`config.mk`:
```
export PLATFORM = asap7
export DESIGN_NAME = ppc60x_bus_arbiter_flat
export DESIGN_NICKNAME = d
export VERILOG_FILES = /design/src/rtl/ppc60x_bus_arbiter_if.sv /design/src/rtl/ppc60x_bus_arbiter.sv /design/src/flat_wrapper.sv
export SDC_FILE = /design/constraint.sdc
export NUM_CORES = 1
export LEC_CHECK = 0
export BUFFER_PORTS_ARGS = -buffer_cell BUFx2_ASAP7_75t_R
export CORE_MARGIN = 1
export CORE_UTILIZATION = 50
export CORNER = BC
export DETAILED_ROUTE_END_ITERATION = 10
export PLACE_DENSITY = 0.76
export SKIP_LAST_GASP = 1
export SLEW_MARGIN = 0
export SYNTH_ARGS = -nofsm -noshare
export SYNTH_HDL_FRONTEND = slang
export SYNTH_SLANG_ARGS = --single-unit
```
`constraint.sdc`:
```
# times in ps, capacitances in fF
create_clock -name CLK -period 440 [get_ports CLK]
set_clock_uncertainty 20 [all_clocks]
set_input_delay 88 -clock CLK [delete_from_list [all_inputs] [get_ports CLK]]
set_output_delay 88 -clock CLK [all_outputs]
set_load 1 [all_outputs]
```
`src/rtl/ppc60x_bus_arbiter_if.sv`:
```
// Shared PowerPC 60x arbitration wires: bus requests and handshakes toward the
// arbiter, address/data grants and busy flags back out.
interface ppc60x_bus_arbiter_if #(
  parameter int unsigned N_MASTERS = 2
);
  logic [N_MASTERS-1:0] BR;
  logic                 TS;
  logic [4:0]           TT;
  logic                 TBST;
  logic                 AACK;
  logic                 ARTRY;
  logic                 TA;
  logic [N_MASTERS-1:0] BG;
  logic [N_MASTERS-1:0] DBG;
  logic                 ABUSY;
  logic                 DBUSY;

  modport master (
    output BR, TS, TT, TBST, AACK, ARTRY, TA,
    input  BG, DBG, ABUSY, DBUSY
  );

  modport slave (
    input  BR, TS, TT, TBST, AACK, ARTRY, TA,
    output BG, DBG, ABUSY, DBUSY
  );
endinterface

```
`src/rtl/ppc60x_bus_arbiter.sv`:
```
// PowerPC 60x central arbiter: round-robin address grants, data grants issued
// in address-acknowledge order through a small tenure queue.
module ppc60x_bus_arbiter #(
  parameter int unsigned N_MASTERS  = 2,
  parameter int unsigned PIPE_DEPTH = 2,
  parameter int unsigned TS_TIMEOUT = 4
) (
  input logic                 CLK,
  input logic                 RST,
  ppc60x_bus_arbiter_if.slave bus
);
  localparam int unsigned OWN_W  = 2;
  localparam int unsigned CNT_W  = 2;
  localparam int unsigned TCNT_W = $clog2(TS_TIMEOUT + 1);

  typedef enum logic [1:0] {A_IDLE, A_GRANT, A_TENURE, A_WIN} a_state_e;
  typedef enum logic [1:0] {D_IDLE, D_GRANT, D_TENURE}        d_state_e;

  typedef struct packed {
    logic [OWN_W-1:0] owner;
    logic             burst;
  } q_entry_t;

  a_state_e             a_state_q, a_state_d;
  d_state_e             d_state_q, d_state_d;
  logic [N_MASTERS-1:0] bg_q, bg_d, dbg_q, dbg_d;
  logic                 abusy_q, abusy_d, dbusy_q, dbusy_d;
  logic [OWN_W-1:0]     rr_ptr_q, rr_ptr_d, a_owner_q, a_owner_d;
  logic                 a_burst_q, a_burst_d, a_aonly_q, a_aonly_d;
  logic [TCNT_W-1:0]    tcnt_q, tcnt_d;
  logic [1:0]           beat_q, beat_d;
  q_entry_t             q_mem_q [2];
  q_entry_t             q_mem_d [2];
  logic                 q_wr_q, q_wr_d, q_rd_q, q_rd_d;
  logic [CNT_W-1:0]     q_cnt_q, q_cnt_d;

  logic                 push, pop, found;
  logic [OWN_W-1:0]     pick, cand;
  logic [3:0]           req;
  q_entry_t             head;
  logic                 unused_tt;

  assign unused_tt = ^{bus.TT[4], bus.TT[2:0]};

  function automatic logic [N_MASTERS-1:0] grant_n(input logic [OWN_W-1:0] idx);
    logic [3:0] v;
    v      = 4'hF;
    v[idx] = 1'b0;
    return v[N_MASTERS-1:0];
  endfunction

  // Queue pointers toggle for a two-entry queue and stay put for a single entry.
  function automatic logic q_next(input logic p);
    return (PIPE_DEPTH > 1) ? ~p : 1'b0;
  endfunction

  always_comb begin
    a_state_d = a_state_q;
    d_state_d = d_state_q;
    bg_d      = '1;
    dbg_d     = '1;
    rr_ptr_d  = rr_ptr_q;
    a_owner_d = a_owner_q;
    a_burst_d = a_burst_q;
    a_aonly_d = a_aonly_q;
    tcnt_d    = tcnt_q;
    beat_d    = beat_q;
    q_mem_d   = q_mem_q;
    q_wr_d    = q_wr_q;
    q_rd_d    = q_rd_q;
    push      = 1'b0;
    pop       = 1'b0;
    head      = q_mem_q[q_rd_q];
    cand      = '0;

    // Round-robin search starting just after the last granted master.
    req                = '0;
    req[N_MASTERS-1:0] = ~bus.BR;
    found              = 1'b0;
    pick               = rr_ptr_q;
    for (int i = 1; i <= int'(N_MASTERS); i++) begin
      cand = OWN_W'((int'(rr_ptr_q) + i) % int'(N_MASTERS));
      if (!found && req[cand]) begin
        found = 1'b1;
        pick  = cand;
      end
    end

    unique case (a_state_q)
      A_IDLE: begin
        // No tenure is in flight while idle, so only queued tenures count.
        if (found && (q_cnt_q < CNT_W'(PIPE_DEPTH))) begin
          bg_d      = grant_n(pick);
          rr_ptr_d  = pick;
          a_owner_d = pick;
          tcnt_d    = '0;
          a_state_d = A_GRANT;
        end
      end
      A_GRANT: begin
        if (!bus.TS) begin
          a_burst_d = !bus.TBST;
          a_aonly_d = bus.TT[3];
          a_state_d = A_TENURE;
        end else if (tcnt_q == TCNT_W'(TS_TIMEOUT - 1)) begin
          a_state_d = A_IDLE;
        end else begin
          tcnt_d = tcnt_q + TCNT_W'(1);
          bg_d   = grant_n(a_owner_q);
        end
      end
      A_TENURE: begin
        if (!bus.AACK) a_state_d = A_WIN;
      end
      A_WIN: begin
        push      = bus.ARTRY && !a_aonly_q;
        a_state_d = A_IDLE;
      end
      default: a_state_d = A_IDLE;
    endcase

    unique case (d_state_q)
      D_IDLE: begin
        if (q_cnt_q != '0) begin
          dbg_d     = grant_n(head.owner);
          d_state_d = D_GRANT;
        end
      end
      D_GRANT: begin
        beat_d    = '0;
        d_state_d = D_TENURE;
      end
      D_TENURE: begin
        if (!bus.TA) begin
          if (beat_q == (head.burst ? 2'd3 : 2'd0)) begin
            pop       = 1'b1;
            d_state_d = D_IDLE;
          end else begin
            beat_d = beat_q + 2'd1;
          end
        end
      end
      default: d_state_d = D_IDLE;
    endcase

    if (push) begin
      q_mem_d[q_wr_q].owner = a_owner_q;
      q_mem_d[q_wr_q].burst = a_burst_q;
      q_wr_d                = q_next(q_wr_q);
    end
    if (pop) q_rd_d = q_next(q_rd_q);
    q_cnt_d = q_cnt_q + CNT_W'(push) - CNT_W'(pop);

    abusy_d = (a_state_d != A_IDLE);
    dbusy_d = (d_state_d != D_IDLE);
  end

  always_ff @(posedge CLK) begin
    if (RST) begin
      a_state_q <= A_IDLE;
      d_state_q <= D_IDLE;
      bg_q      <= '1;
      dbg_q     <= '1;
      abusy_q   <= 1'b0;
      dbusy_q   <= 1'b0;
      rr_ptr_q  <= OWN_W'(N_MASTERS - 1);
      a_owner_q <= '0;
      a_burst_q <= 1'b0;
      a_aonly_q <= 1'b0;
      tcnt_q    <= '0;
      beat_q    <= '0;
      q_wr_q    <= 1'b0;
      q_rd_q    <= 1'b0;
      q_cnt_q   <= '0;
      for (int i = 0; i < 2; i++) q_mem_q[i] <= '0;
    end else begin
      a_state_q <= a_state_d;
      d_state_q <= d_state_d;
      bg_q      <= bg_d;
      dbg_q     <= dbg_d;
      abusy_q   <= abusy_d;
      dbusy_q   <= dbusy_d;
      rr_ptr_q  <= rr_ptr_d;
      a_owner_q <= a_owner_d;
      a_burst_q <= a_burst_d;
      a_aonly_q <= a_aonly_d;
      tcnt_q    <= tcnt_d;
      beat_q    <= beat_d;
      q_wr_q    <= q_wr_d;
      q_rd_q    <= q_rd_d;
      q_cnt_q   <= q_cnt_d;
      q_mem_q   <= q_mem_d;
    end
  end

  assign bus.BG    = bg_q;
  assign bus.DBG   = dbg_q;
  assign bus.ABUSY = abusy_q;
  assign bus.DBUSY = dbusy_q;
endmodule
```
`src/flat_wrapper.sv`:
```
// flat-port wrapper written by rule: the top's interface ports become plain ports
module ppc60x_bus_arbiter_flat 
#(
  parameter int unsigned N_MASTERS  = 2,
  parameter int unsigned PIPE_DEPTH = 2,
  parameter int unsigned TS_TIMEOUT = 4
)
  (CLK, RST, bus_BR, bus_TS, bus_TT, bus_TBST, bus_AACK, bus_ARTRY, bus_TA, bus_BG, bus_DBG, bus_ABUSY, bus_DBUSY);
  ppc60x_bus_arbiter_if #(.N_MASTERS(N_MASTERS)) bus_i ();
  input logic CLK;
  input logic RST;
  input wire logic [$bits(bus_i.BR)-1:0] bus_BR;
  input wire logic [$bits(bus_i.TS)-1:0] bus_TS;
  input wire logic [$bits(bus_i.TT)-1:0] bus_TT;
  input wire logic [$bits(bus_i.TBST)-1:0] bus_TBST;
  input wire logic [$bits(bus_i.AACK)-1:0] bus_AACK;
  input wire logic [$bits(bus_i.ARTRY)-1:0] bus_ARTRY;
  input wire logic [$bits(bus_i.TA)-1:0] bus_TA;
  output wire logic [$bits(bus_i.BG)-1:0] bus_BG;
  output wire logic [$bits(bus_i.DBG)-1:0] bus_DBG;
  output wire logic [$bits(bus_i.ABUSY)-1:0] bus_ABUSY;
  output wire logic [$bits(bus_i.DBUSY)-1:0] bus_DBUSY;
  assign bus_i.BR = bus_BR;
  assign bus_i.TS = bus_TS;
  assign bus_i.TT = bus_TT;
  assign bus_i.TBST = bus_TBST;
  assign bus_i.AACK = bus_AACK;
  assign bus_i.ARTRY = bus_ARTRY;
  assign bus_i.TA = bus_TA;
  assign bus_BG = bus_i.BG;
  assign bus_DBG = bus_i.DBG;
  assign bus_ABUSY = bus_i.ABUSY;
  assign bus_DBUSY = bus_i.DBUSY;
  ppc60x_bus_arbiter #(.N_MASTERS(N_MASTERS), .PIPE_DEPTH(PIPE_DEPTH), .TS_TIMEOUT(TS_TIMEOUT)) u_core (.CLK(CLK), .RST(RST), .bus(bus_i));
endmodule
```
==> results of run 1 <==
## per-layer routing
metal  GRT usage, %  wire length [microns]  up-vias
M5             2.30                     12        0
M1                -                      -      626
M7                0                      0        -
M2             12.6                    137      855
M3             12.7                    182       63
M4             2.08                     21       14
M6                0                      0        0
## through the flow
step | util (%) | instances | instance area (sq um)
global route | 57.7 | 239 | 24.5
global placement | 55.6 | 231 | 23.5
floorplan | - | 174 | 21.6
finish | 57.7 | 239 | 24.5
detailed placement | 55.6 | 231 | 23.5
CTS | 57.7 | 239 | 24.5
## worst min path at each step
stage / endpoint / cells past startpoint
after floorplan: u_core.tcnt_q[2] / 2
after global placement: u_core.tcnt_q[2] / 2
after detailed placement: u_core.tcnt_q[2] / 2
after CTS: u_core.tcnt_q[2] / 2
after global routing: u_core.tcnt_q[2] / 2
final: u_core.tcnt_q[2] / 2
## registers in the layout (all words and copies together) (netlist names)
| signal | cells |
|---|---|
| u_core.a_owner_q | 1 |
| u_core.a_burst_q | 1 |
| u_core.q_rd_q | 1 |
| u_core.bus.DBG | 2 |
| u_core.bus.ABUSY | 1 |
| u_core.a_aonly_q | 1 |
| u_core.beat_q | 2 |
| u_core.a_state_q | 2 |
| u_core.tcnt_q | 3 |
| u_core.rr_ptr_q | 2 |
| u_core.q_wr_q | 1 |
| u_core.d_state_q | 2 |
| u_core.q_mem_q | 6 |
| u_core.q_cnt_q | 2 |
| u_core.bus.BG | 2 |
| u_core.bus.DBUSY | 1 |
## kinds of logic after synthesis
family | after synthesis | synth area share, %
flip-flops | 30 | 40.4
AO/OA/AOI/OAI | 43 | 22.4
AND/OR/NAND/NOR | 61 | 26.2
buffers and inverters | 38 | 9.50
XOR/XNOR | 2 | 1.48
## worst reg2reg max path, stage delays in order (launching register included)
cell and delay (ps):
DFFHQNx1 64, INVx5 15, AND4x2 43, NOR2x1 16, AO221x1 24, OR5x1 31
## power breakdown
part           internal [uW]  switching [uW]
Sequential               110            5.59
Combinational           16.1            17.2
Clock                   47.0            37.7
## synth_stat cells
cell type	instances
DFFHQNx1	30
INVx1	30
NAND2x1	18
OA211x2	14
AND3x1	9
AO21x1	9
AND2x2	8
NOR2x1	7
OA21x2	6
AO221x1	4
BUFx2	4
OAI21x1	4
OR3x1	4
AOI21x1	3
OR4x1	3
AND4x1	2
AND5x1	2
AO32x1	2
BUFx6f	2
OR2x2	2
OR5x1	2
AND4x2	1
AOI211x1	1
INVx2	1
INVx5	1
NOR3x1	1
OR3x2	1
OR4x2	1
XNOR2x2	1
XOR2x2	1
## cell type report
class	count	area, sq um	share of cell area, %
clock buffers	7	0.831	3.40
clock inverters	1	0.0729	0.298
inverters	32	1.47	6.02
multi-input cells	106	10.8	44.3
flip-flops and latches	30	8.75	35.8
well taps	48	1.40	5.72
repair buffers	15	1.09	4.47
==> results.json, run 1 <==
{
  "finalSetupTns_ps": 0,
  "setup.worst_path.end_class": "flip-flop",
  "worstPathRequired_ps": 448,
  "r2r_setup_slack_ps": 226,
  "fin_nets": 204,
  "core-area_sq_um": 42.3,
  "crit_fanout": 21,
  "tightestPinTransition_ps": 95.7,
  "cts_setup_buffers": 0,
  "rsz0062_at_grt": "false",
  "power.total_uw": 234,
  "startpoint_type": "input port",
  "cp_slowest_stage_delay_ps": 50,
  "hold_ws_ps": 27.2,
  "finalCriticalPeriod_ps": 232,
  "die_w_microns": 8.58,
  "max_freq_mhz": 4310,
  "grt_max_degree": 22,
  "synth.net_count": 188,
  "crit_cells": 5,
  "dr.pass1.iters": 3,
  "drt-wirelength-per-cell_microns": 1.48,
  "leakage_uw": 0.0153,
  "cp_slowest_cell": "INVx1",
  "status": "finished, final reports clean",
  "grt_pass1_wl_microns": 597,
  "ir_drop_mv": 1.60,
  "num_rows": 24,
  "ant_nets": 0,
  "insertion_delay_ps": 37,
  "cp_top_family": "buffers and inverters",
  "drt-total-wl_microns": 354,
  "first_global_vias": 1445,
  "finalHoldViolCount": 0,
  "antenna_cells": 0,
  "crit_buf_inv": 2,
  "r2r_start": "u_core.a_state_q[0]",
  "ys_top_cells_by_area": "DFFHQNx1 40%, OA211x2 7.5%, NAND2x1 7.3%",
  "worstSetupEndpoint": "u_core.bus.DBUSY",
  "reg2regPathDepth": 5,
  "grt.total_usage_pct": 6.14,
  "overflow": 0,
  "cts_inserted_buffers": 5,
  "fill_cells": 243,
  "clkTransAtPathRegs_ps": 21,
  "power.density_nw_per_um2": 9570,
  "cap_violations": 0,
  "hold_start": "u_core.tcnt_q[2]",
  "ys_seq_area_share_pct": 40.4,
  "layout-drive-gt1-share_pct": 31.4,
  "port_buffers": 15,
  "cts_root_buf": "BUFx2",
  "fin_ws_ps": 208,
  "crit_path_start": "RST",
  "synth_area_leader_cell": "DFFHQNx1",
  "dp_hpwl_microns": 275,
  "die_area_sq_um": 73.6,
  "clk_path_buf_depth": 2,
  "ys_seq_elements": 30,
  "htreeDepth": 2,
  "setup_viol": 0,
  "netlist-cell-type-count": 30,
  "vias_per_cell": 6.52,
  "crit_chain": "BUFx2 > INVx1 > AND4x1 > OR2x2 > OA21x2",
  "r2r-end": "u_core.q_cnt_q[1]",
  "drcViolationCount": 0,
  "final_cell_mix": "30 x INVx1, 30 x DFFHQNx1, 20 x BUFx2",
  "syn_area_per_cell_sq_um": 0.124,
  "synth_cells": 174,
  "die_h_microns": 8.58,
  "worstPathArrival_ps": 241,
  "ys_warn_count": 1,
  "min_path_type": "reg2reg",
  "clkSinkCount": 30,
  "finalCritPeriodShare_pct": 52.8,
  "route.vias.total": 1558,
  "drtIter0Drc": 41,
  "initial_core_util_pct": 51.1,
  "syn_area_sq_um": 21.6,
  "io_pins": 20,
  "ctsResizeCount": 0,
  "slew_violations": 0,
  "gp_congestion": 0.494,
  "area_growth_pct": 13.0,
  "cts_tree": "done",
  "netlist.area_leader.share_pct": 40.4,
  "path_class": "in2reg",
  "dp_worst_setup_slack_ps": 168,
  "hold_buffers": 0,
  "slew_headroom_pct": 70.1
}
(Power assumes the default switching activity.)
==> run 2: changes to the inputs <==
- ABC_AREA: unset -> 1
- clock period: 440 -> 220 ps (I/O delays scaled with it)
==> run 2 against run 1 <==
  * Die area increased by 2.7%
  * Non-clock buffer count rose by 7
  * First-iteration DRC count fell by 49%
  * Routed wire length down 5.6%
  * Final area is 4.1% higher
  * Sequential power is 100% higher
  * Clock power is 26% higher
  * Count of clock-buffer cells in the layout is the same
  * Worst hold slack got worse by 23 ps
  * Largest cell class unchanged
  * Largest power group unchanged
==> results.json, run 2 <==
{
  "status": "finished, final reports clean",
  "core-area_sq_um": 43.0,
  "p_clk_share_pct": 25.0,
  "crit_buf_inv": 2,
  "port_buffers": 15,
  "cts_inserted_buffers": 5,
  "dr.pass1.iters": 2,
  "synth_comb_area_leader": "simple AND/OR/NAND/NOR gates",
  "drt-total-wl_microns": 334,
  "synth-main-ff-cell": "DFFHQNx1",
  "area_growth_pct": 13.6,
  "ys_seq_area_share_pct": 39.0,
  "route.vias.total": 1423,
  "clkTransAtPathRegs_ps": 19,
  "ctsResizeCount": 0,
  "power.density_nw_per_um2": 16800,
  "cts_root_buf": "BUFx2",
  "path_class": "reg2reg",
  "htreeDepth": 2,
  "wl_m4_microns": 22,
  "grt_pass1_wl_microns": 567,
  "largest_reg_flops": 6,
  "leakage_uw": 0.0157,
  "die_h_microns": 8.69,
  "synthAdderAreaFrac_pct": 0,
  "cp_slowest_stage_delay_ps": 36,
  "power.total_uw": 427,
  "gp_congestion": 0.517,
  "ys_warn_count": 1,
  "setup.worst_path.end_class": "flip-flop",
  "num_rows": 24,
  "clkSinkCount": 30,
  "insertion_delay_ps": 35,
  "grt_busiest_layer": "M3",
  "hold_start": "bus_TBST",
  "first_global_vias": 1433,
  "synth.net_count": 194,
  "p_seq_share_pct": 54.3,
  "worstSetupEndpoint": "u_core.q_cnt_q[1]",
  "ant_nets": 0,
  "worstPathArrival_ps": 196,
  "r2r_start": "u_core.q_rd_q",
  "async_flop_share_pct": 0,
  "whs_path_depth": 3,
  "swShare_pct": 28.2,
  "finalSetupTns_ps": 0,
  "finalCriticalPeriod_ps": 188,
  "m4_usage_pct": 2.92,
  "ys_top_cells_by_area": "DFFHQNx1 39%, NAND2x1 9.4%, INVx1 6.4%",
  "m3_length_microns": 178,
  "grt.total_usage_pct": 5.83,
  "netlist.area_leader.share_pct": 39.0,
  "finalHoldViolCount": 0,
  "drcViolationCount": 0,
  "cap_violations": 0,
  "cp_slowest_cell": "DFFHQNx1",
  "vias_per_cell": 5.62,
  "max_freq_mhz": 5320,
  "hold_buffers": 2,
  "regMostFlops": "u_core.q_mem_q",
  "yosys.area_share.simple_pct": 25.6,
  "synth_area_leader_cell": "DFFHQNx1",
  "yosysMostFrequentCell": "INVx1",
  "cts_setup_buffers": 0,
  "min_path_type": "in2reg",
  "die_w_microns": 8.69,
  "reg.largest.list": "u_core.q_mem_q: 6 flops, u_core.tcnt_q: 3 flops",
  "io_pins": 20,
  "synth_cells": 180,
  "p_comb_share_pct": 20.7,
  "dp_hpwl_microns": 277,
  "crit_fanout": 9,
  "syn_area_per_cell_sq_um": 0.124,
  "antenna_cells": 0,
  "r2r_setup_slack_ps": 32,
  "tightestPinTransition_ps": 48.2,
  "syn_area_sq_um": 22.4,
  "power_switching_uw": 120,
  "drt-wirelength-per-cell_microns": 1.32,
  "intPower_uw": 306,
  "synth_xor_area_share_pct": 0.781,
  "reg2regPathDepth": 9,
  "overflow": 0,
  "final_util_pct": 59.1,
  "synthTopCellsByCount": "33 x INVx1, 30 x DFFHQNx1, 24 x NAND2x1",
  "netlist-cell-type-count": 27,
  "grt_use_m3_pct": 12.7,
  "final_cell_mix": "33 x INVx1, 30 x DFFHQNx1, 24 x NAND2x1, 24 x BUFx2, 13 x NOR2x1",
  "die_area_sq_um": 75.6,
  "drtIter0Drc": 21,
  "ir_drop_mv": 3.01,
  "grt_max_degree": 14,
  "ys_seq_elements": 30,
  "crit_cells": 9,
  "rsz0062_at_grt": "false",
  "finalCritPeriodShare_pct": 85.5,
  "clk_path_buf_depth": 2,
  "r2r-end": "u_core.q_cnt_q[1]",
  "cts_tree": "done",
  "crit_path_start": "u_core.q_rd_q",
  "m2Wirelength_microns": 124,
  "worstPathRequired_ps": 228,
  "setup_viol": 0,
  "synth_compound_area_share_pct": 24.3,
  "crit_chain": "BUFx3 > INVx8 > NOR2x2 > OAI21x1 > AOI21x1 > OAI21x1 > NAND2x1 > AND2x4 > NOR2x2",
  "initial_core_util_pct": 52.1,
  "slew_headroom_pct": 84.9,
  "fin_nets": 219,
  "grt_use_m2_pct": 10.4,
  "cp_top_family": "compound AO/OA/AOI/OAI gates",
  "slew_violations": 0,
  "final_common_cell": "INVx1",
  "layout-drive-gt1-share_pct": 31.2,
  "startpoint_type": "flip-flop"
}
## run 2: power groups by stage
stage | Sequential, uW | Combinational (uW) | Clock, uW
final | 232 | 88.4 | 107
after global routing | 232 | 92.1 | 115
after CTS | 232 | 88.8 | 109
after detailed placement | 240 | 87.7 | 0
after global placement | 239 | 86.7 | 0
after floorplan | 240 | 70.8 | 0
## run 2: cells by family after synthesis
group                     after synthesis
xor gates and xnor gates                1
AOI/OAI and AO/OA                      48
and+or+nand+nor                        60
DFF                                    30
buffers and inverters                  41
## run 2: worst min-delay path by stage
| stage | slack, ps | endpoint |
|---|---|---|
| 2_1_floorplan | 13 | u_core.tcnt_q[2] |
| 5_1_grt | 2 | u_core.a_burst_q |
| 4_1_cts | 3 | u_core.a_burst_q |
| 3_3_place_gp | 14 | u_core.tcnt_q[2] |
| 6_report | 4 | u_core.a_burst_q |
| 3_5_place_dp | 16 | u_core.tcnt_q[2] |
## run 2: final cells by class
cell class | instances | area (sq um)
Fill cell | 230 | 17.6
Multi-Input combinational cell | 109 | 11.4
Sequential cell | 30 | 8.75
Inverter | 37 | 1.76
Timing Repair Buffer | 22 | 1.68
Tap cell | 48 | 1.40
Clock buffer | 7 | 0.510
## run 2: routing by layer
| metal | vias up | share of wire, % |
|---|---|---|
| M7 | - | 0 |
| M6 | 0 | 0 |
| M5 | 0 | 2.7 |
| M4 | 10 | 6.6 |
| M3 | 45 | 53 |
| M2 | 751 | 37 |
| M1 | 617 | - |
## run 2: tightest hold or removal path, cell delays in order
cell     delay (ps)
BUFx2            10
BUFx2            12
AOI21x1           6
## run 2: through the flow
stage / std cells / area (sq um) / worst slack, ps / hold WS [ps]
after CTS: 253 / 25.5 / 31.8 / 3.04
after detailed placement: 244 / 24.8 / 26.9 / 16.1
after floorplan: 180 / 22.4 / 34.5 / 13.1
after global placement: 244 / 24.8 / 27.6 / 14.2
after global routing: 253 / 25.5 / 25.7 / 1.59
final: 253 / 25.5 / 31.9 / 4.17
==> run 3: changes to the inputs <==
- CTS_BUF_LIST: unset -> BUFx8_ASAP7_75t_R BUFx16f_ASAP7_75t_R
- clock period: 220 -> 190 ps (I/O delays scaled with it)
==> run 3 against run 2 <==
  * Global-route usage rose by 0.53 points
  * Clock power increased by 120%
  * Register-to-register slack worse by 25 ps
  * Combinational power up 19%
  * Non-clock buffer count rose by 3
  * Largest cell class unchanged
==> results.json, run 3 (synthesis results as in run 2) <==
{
  "status": "finished, final reports clean",
  "area_growth_pct": 18.2,
  "overflow": 0,
  "setup_viol": 0,
  "p_comb_share_pct": 17.3,
  "port_buffers": 15,
  "dp.cells": 247,
  "drt-wirelength-per-cell_microns": 1.38,
  "finalSetupTns_ps": 0,
  "insertion_delay_ps": 35,
  "drt-total-wl_microns": 354,
  "cts_inserted_buffers": 5,
  "clkSinkCount": 30,
  "worstPathRequired_ps": 197,
  "htreeDepth": 2,
  "clkTransAtPathRegs_ps": 10,
  "core-area_sq_um": 43.0,
  "die_area_sq_um": 75.6,
  "die_w_microns": 8.69,
  "antenna_cells": 0,
  "cts_tree": "done",
  "p_seq_share_pct": 44.4,
  "setup.worst_path.end_class": "flip-flop",
  "drcViolationCount": 0,
  "p_clk_share_pct": 38.2,
  "cts_setup_buffers": 0,
  "max_freq_mhz": 5460,
  "swShare_pct": 25.2,
  "m3_length_microns": 186,
  "stdcell_count": 257,
  "dp_hpwl_microns": 287,
  "min_path_type": "in2reg",
  "clk_path_buf_depth": 2,
  "finalHoldViolCount": 0,
  "num_rows": 24,
  "hold_ws_ps": 0.736,
  "first_global_vias": 1450,
  "ir_drop_mv": 4.21,
  "gp_congestion": 0.540,
  "grt_max_degree": 11,
  "startpoint_type": "flip-flop",
  "slew_headroom_pct": 83.5,
  "largest_reg_flops": 6,
  "finalCritPeriodShare_pct": 96.3,
  "reg.largest.list": "u_core.q_mem_q: 6 flops, u_core.tcnt_q: 3 flops",
  "io_pins": 20,
  "final_common_cell": "INVx1",
  "finalCriticalPeriod_ps": 183,
  "ctsResizeCount": 0,
  "power.density_nw_per_um2": 23000,
  "leakage_uw": 0.0170,
  "vias_per_cell": 5.67,
  "tightestPinTransition_ps": 52.7,
  "worstPathArrival_ps": 190,
  "slew_violations": 0,
  "wl_m4_microns": 23,
  "dr.pass1.iters": 3,
  "drtIter0Drc": 20,
  "power_switching_uw": 153,
  "m2Wirelength_microns": 133,
  "fill_cells": 235,
  "intPower_uw": 455,
  "crit_fanout": 4,
  "ant_nets": 0,
  "die_h_microns": 8.69,
  "cts_root_buf": "BUFx8",
  "cap_violations": 0,
  "grt.total_usage_pct": 6.36,
  "fin_nets": 222,
  "hold_buffers": 2,
  "grt_pass1_wl_microns": 615,
  "final_cell_mix": "34 x INVx1, 30 x DFFHQNx1, 24 x NAND2x1",
  "path_class": "reg2reg",
  "route.vias.total": 1458,
  "rsz0062_at_grt": "false",
  "layout-drive-gt1-share_pct": 32.1,
  "initial_core_util_pct": 52.1,
  "regMostFlops": "u_core.q_mem_q"
}
-- run 3: cell types whose count changed in the layout (fill, tap and decap cells not counted), sizes merged --
cell,previous run,this run
BUF,29,31
INV,37,39
-- run 3: layer usage --
| metal | vias to the layer above | global-route usage (%) | part of all wire [%] |
|---|---|---|---|
| M1 | 624 | - | - |
| M2 | 780 | 12.0 | 38 |
| M3 | 44 | 13.4 | 53 |
| M4 | 10 | 2.81 | 6.5 |
| M5 | 0 | 2.71 | 3.1 |
| M6 | 0 | 0 | 0 |
| M7 | - | 0 | 0 |
-- run 3: stage by stage --
stage               instance area [sq um]  utilization [%]  total power (uW)  setup slack [ps]
floorplan                            22.4                -               359              4.48
global placement                     25.2             58.5               380              4.36
detailed placement                   25.2             58.5               382              2.48
CTS                                  26.5             61.5               611              6.17
global route                         26.5             61.5               622             0.557
finish                               26.5             61.5               608              6.97
-- run 3: path summary, 6_finish.rpt --
| check | start | endpoint | slack [ps] | cells past startpoint |
|---|---|---|---|---|
| max reg2reg | u_core.a_state_q[0] | u_core.q_cnt_q[1] | 7 | 7 |
| min | bus_TBST | u_core.a_burst_q | 0.7 | 3 |
| min reg2reg | u_core.tcnt_q[2] | u_core.tcnt_q[2] | 17 | 1 |
| max | u_core.a_state_q[0] | u_core.q_cnt_q[1] | 7 | 7 |
-- run 3: cell type report --
cell class / instances / area, sq um / share of cell area, %
multi-input cells: 109 / 11.4 / 42.9
well taps: 48 / 1.40 / 5.29
inverters: 37 / 1.76 / 6.66
flip-flops and latches: 30 / 8.75 / 33.0
clock buffers: 6 / 1.05 / 3.96
clock inverters: 2 / 0.102 / 0.385
repair buffers: 25 / 2.06 / 7.76
-- run 3: critical path: stages, from the launching register on --
cell and delay (ps):
DFFHQNx1 40, INVx2 11, AND4x1 35, BUFx3 22, OAI21x1 9, NAND2x1 15
OAI21x1 12, NOR2x2 8
-- run 3: power by group through the flow --
stage / registers, uW / clock network, uW / logic (uW)
final: 270 / 233 / 105
after global routing: 271 / 240 / 110
after CTS: 270 / 235 / 106
after detailed placement: 277 / 0 / 104
after global placement: 277 / 0 / 103
after floorplan: 277 / 0 / 82.0
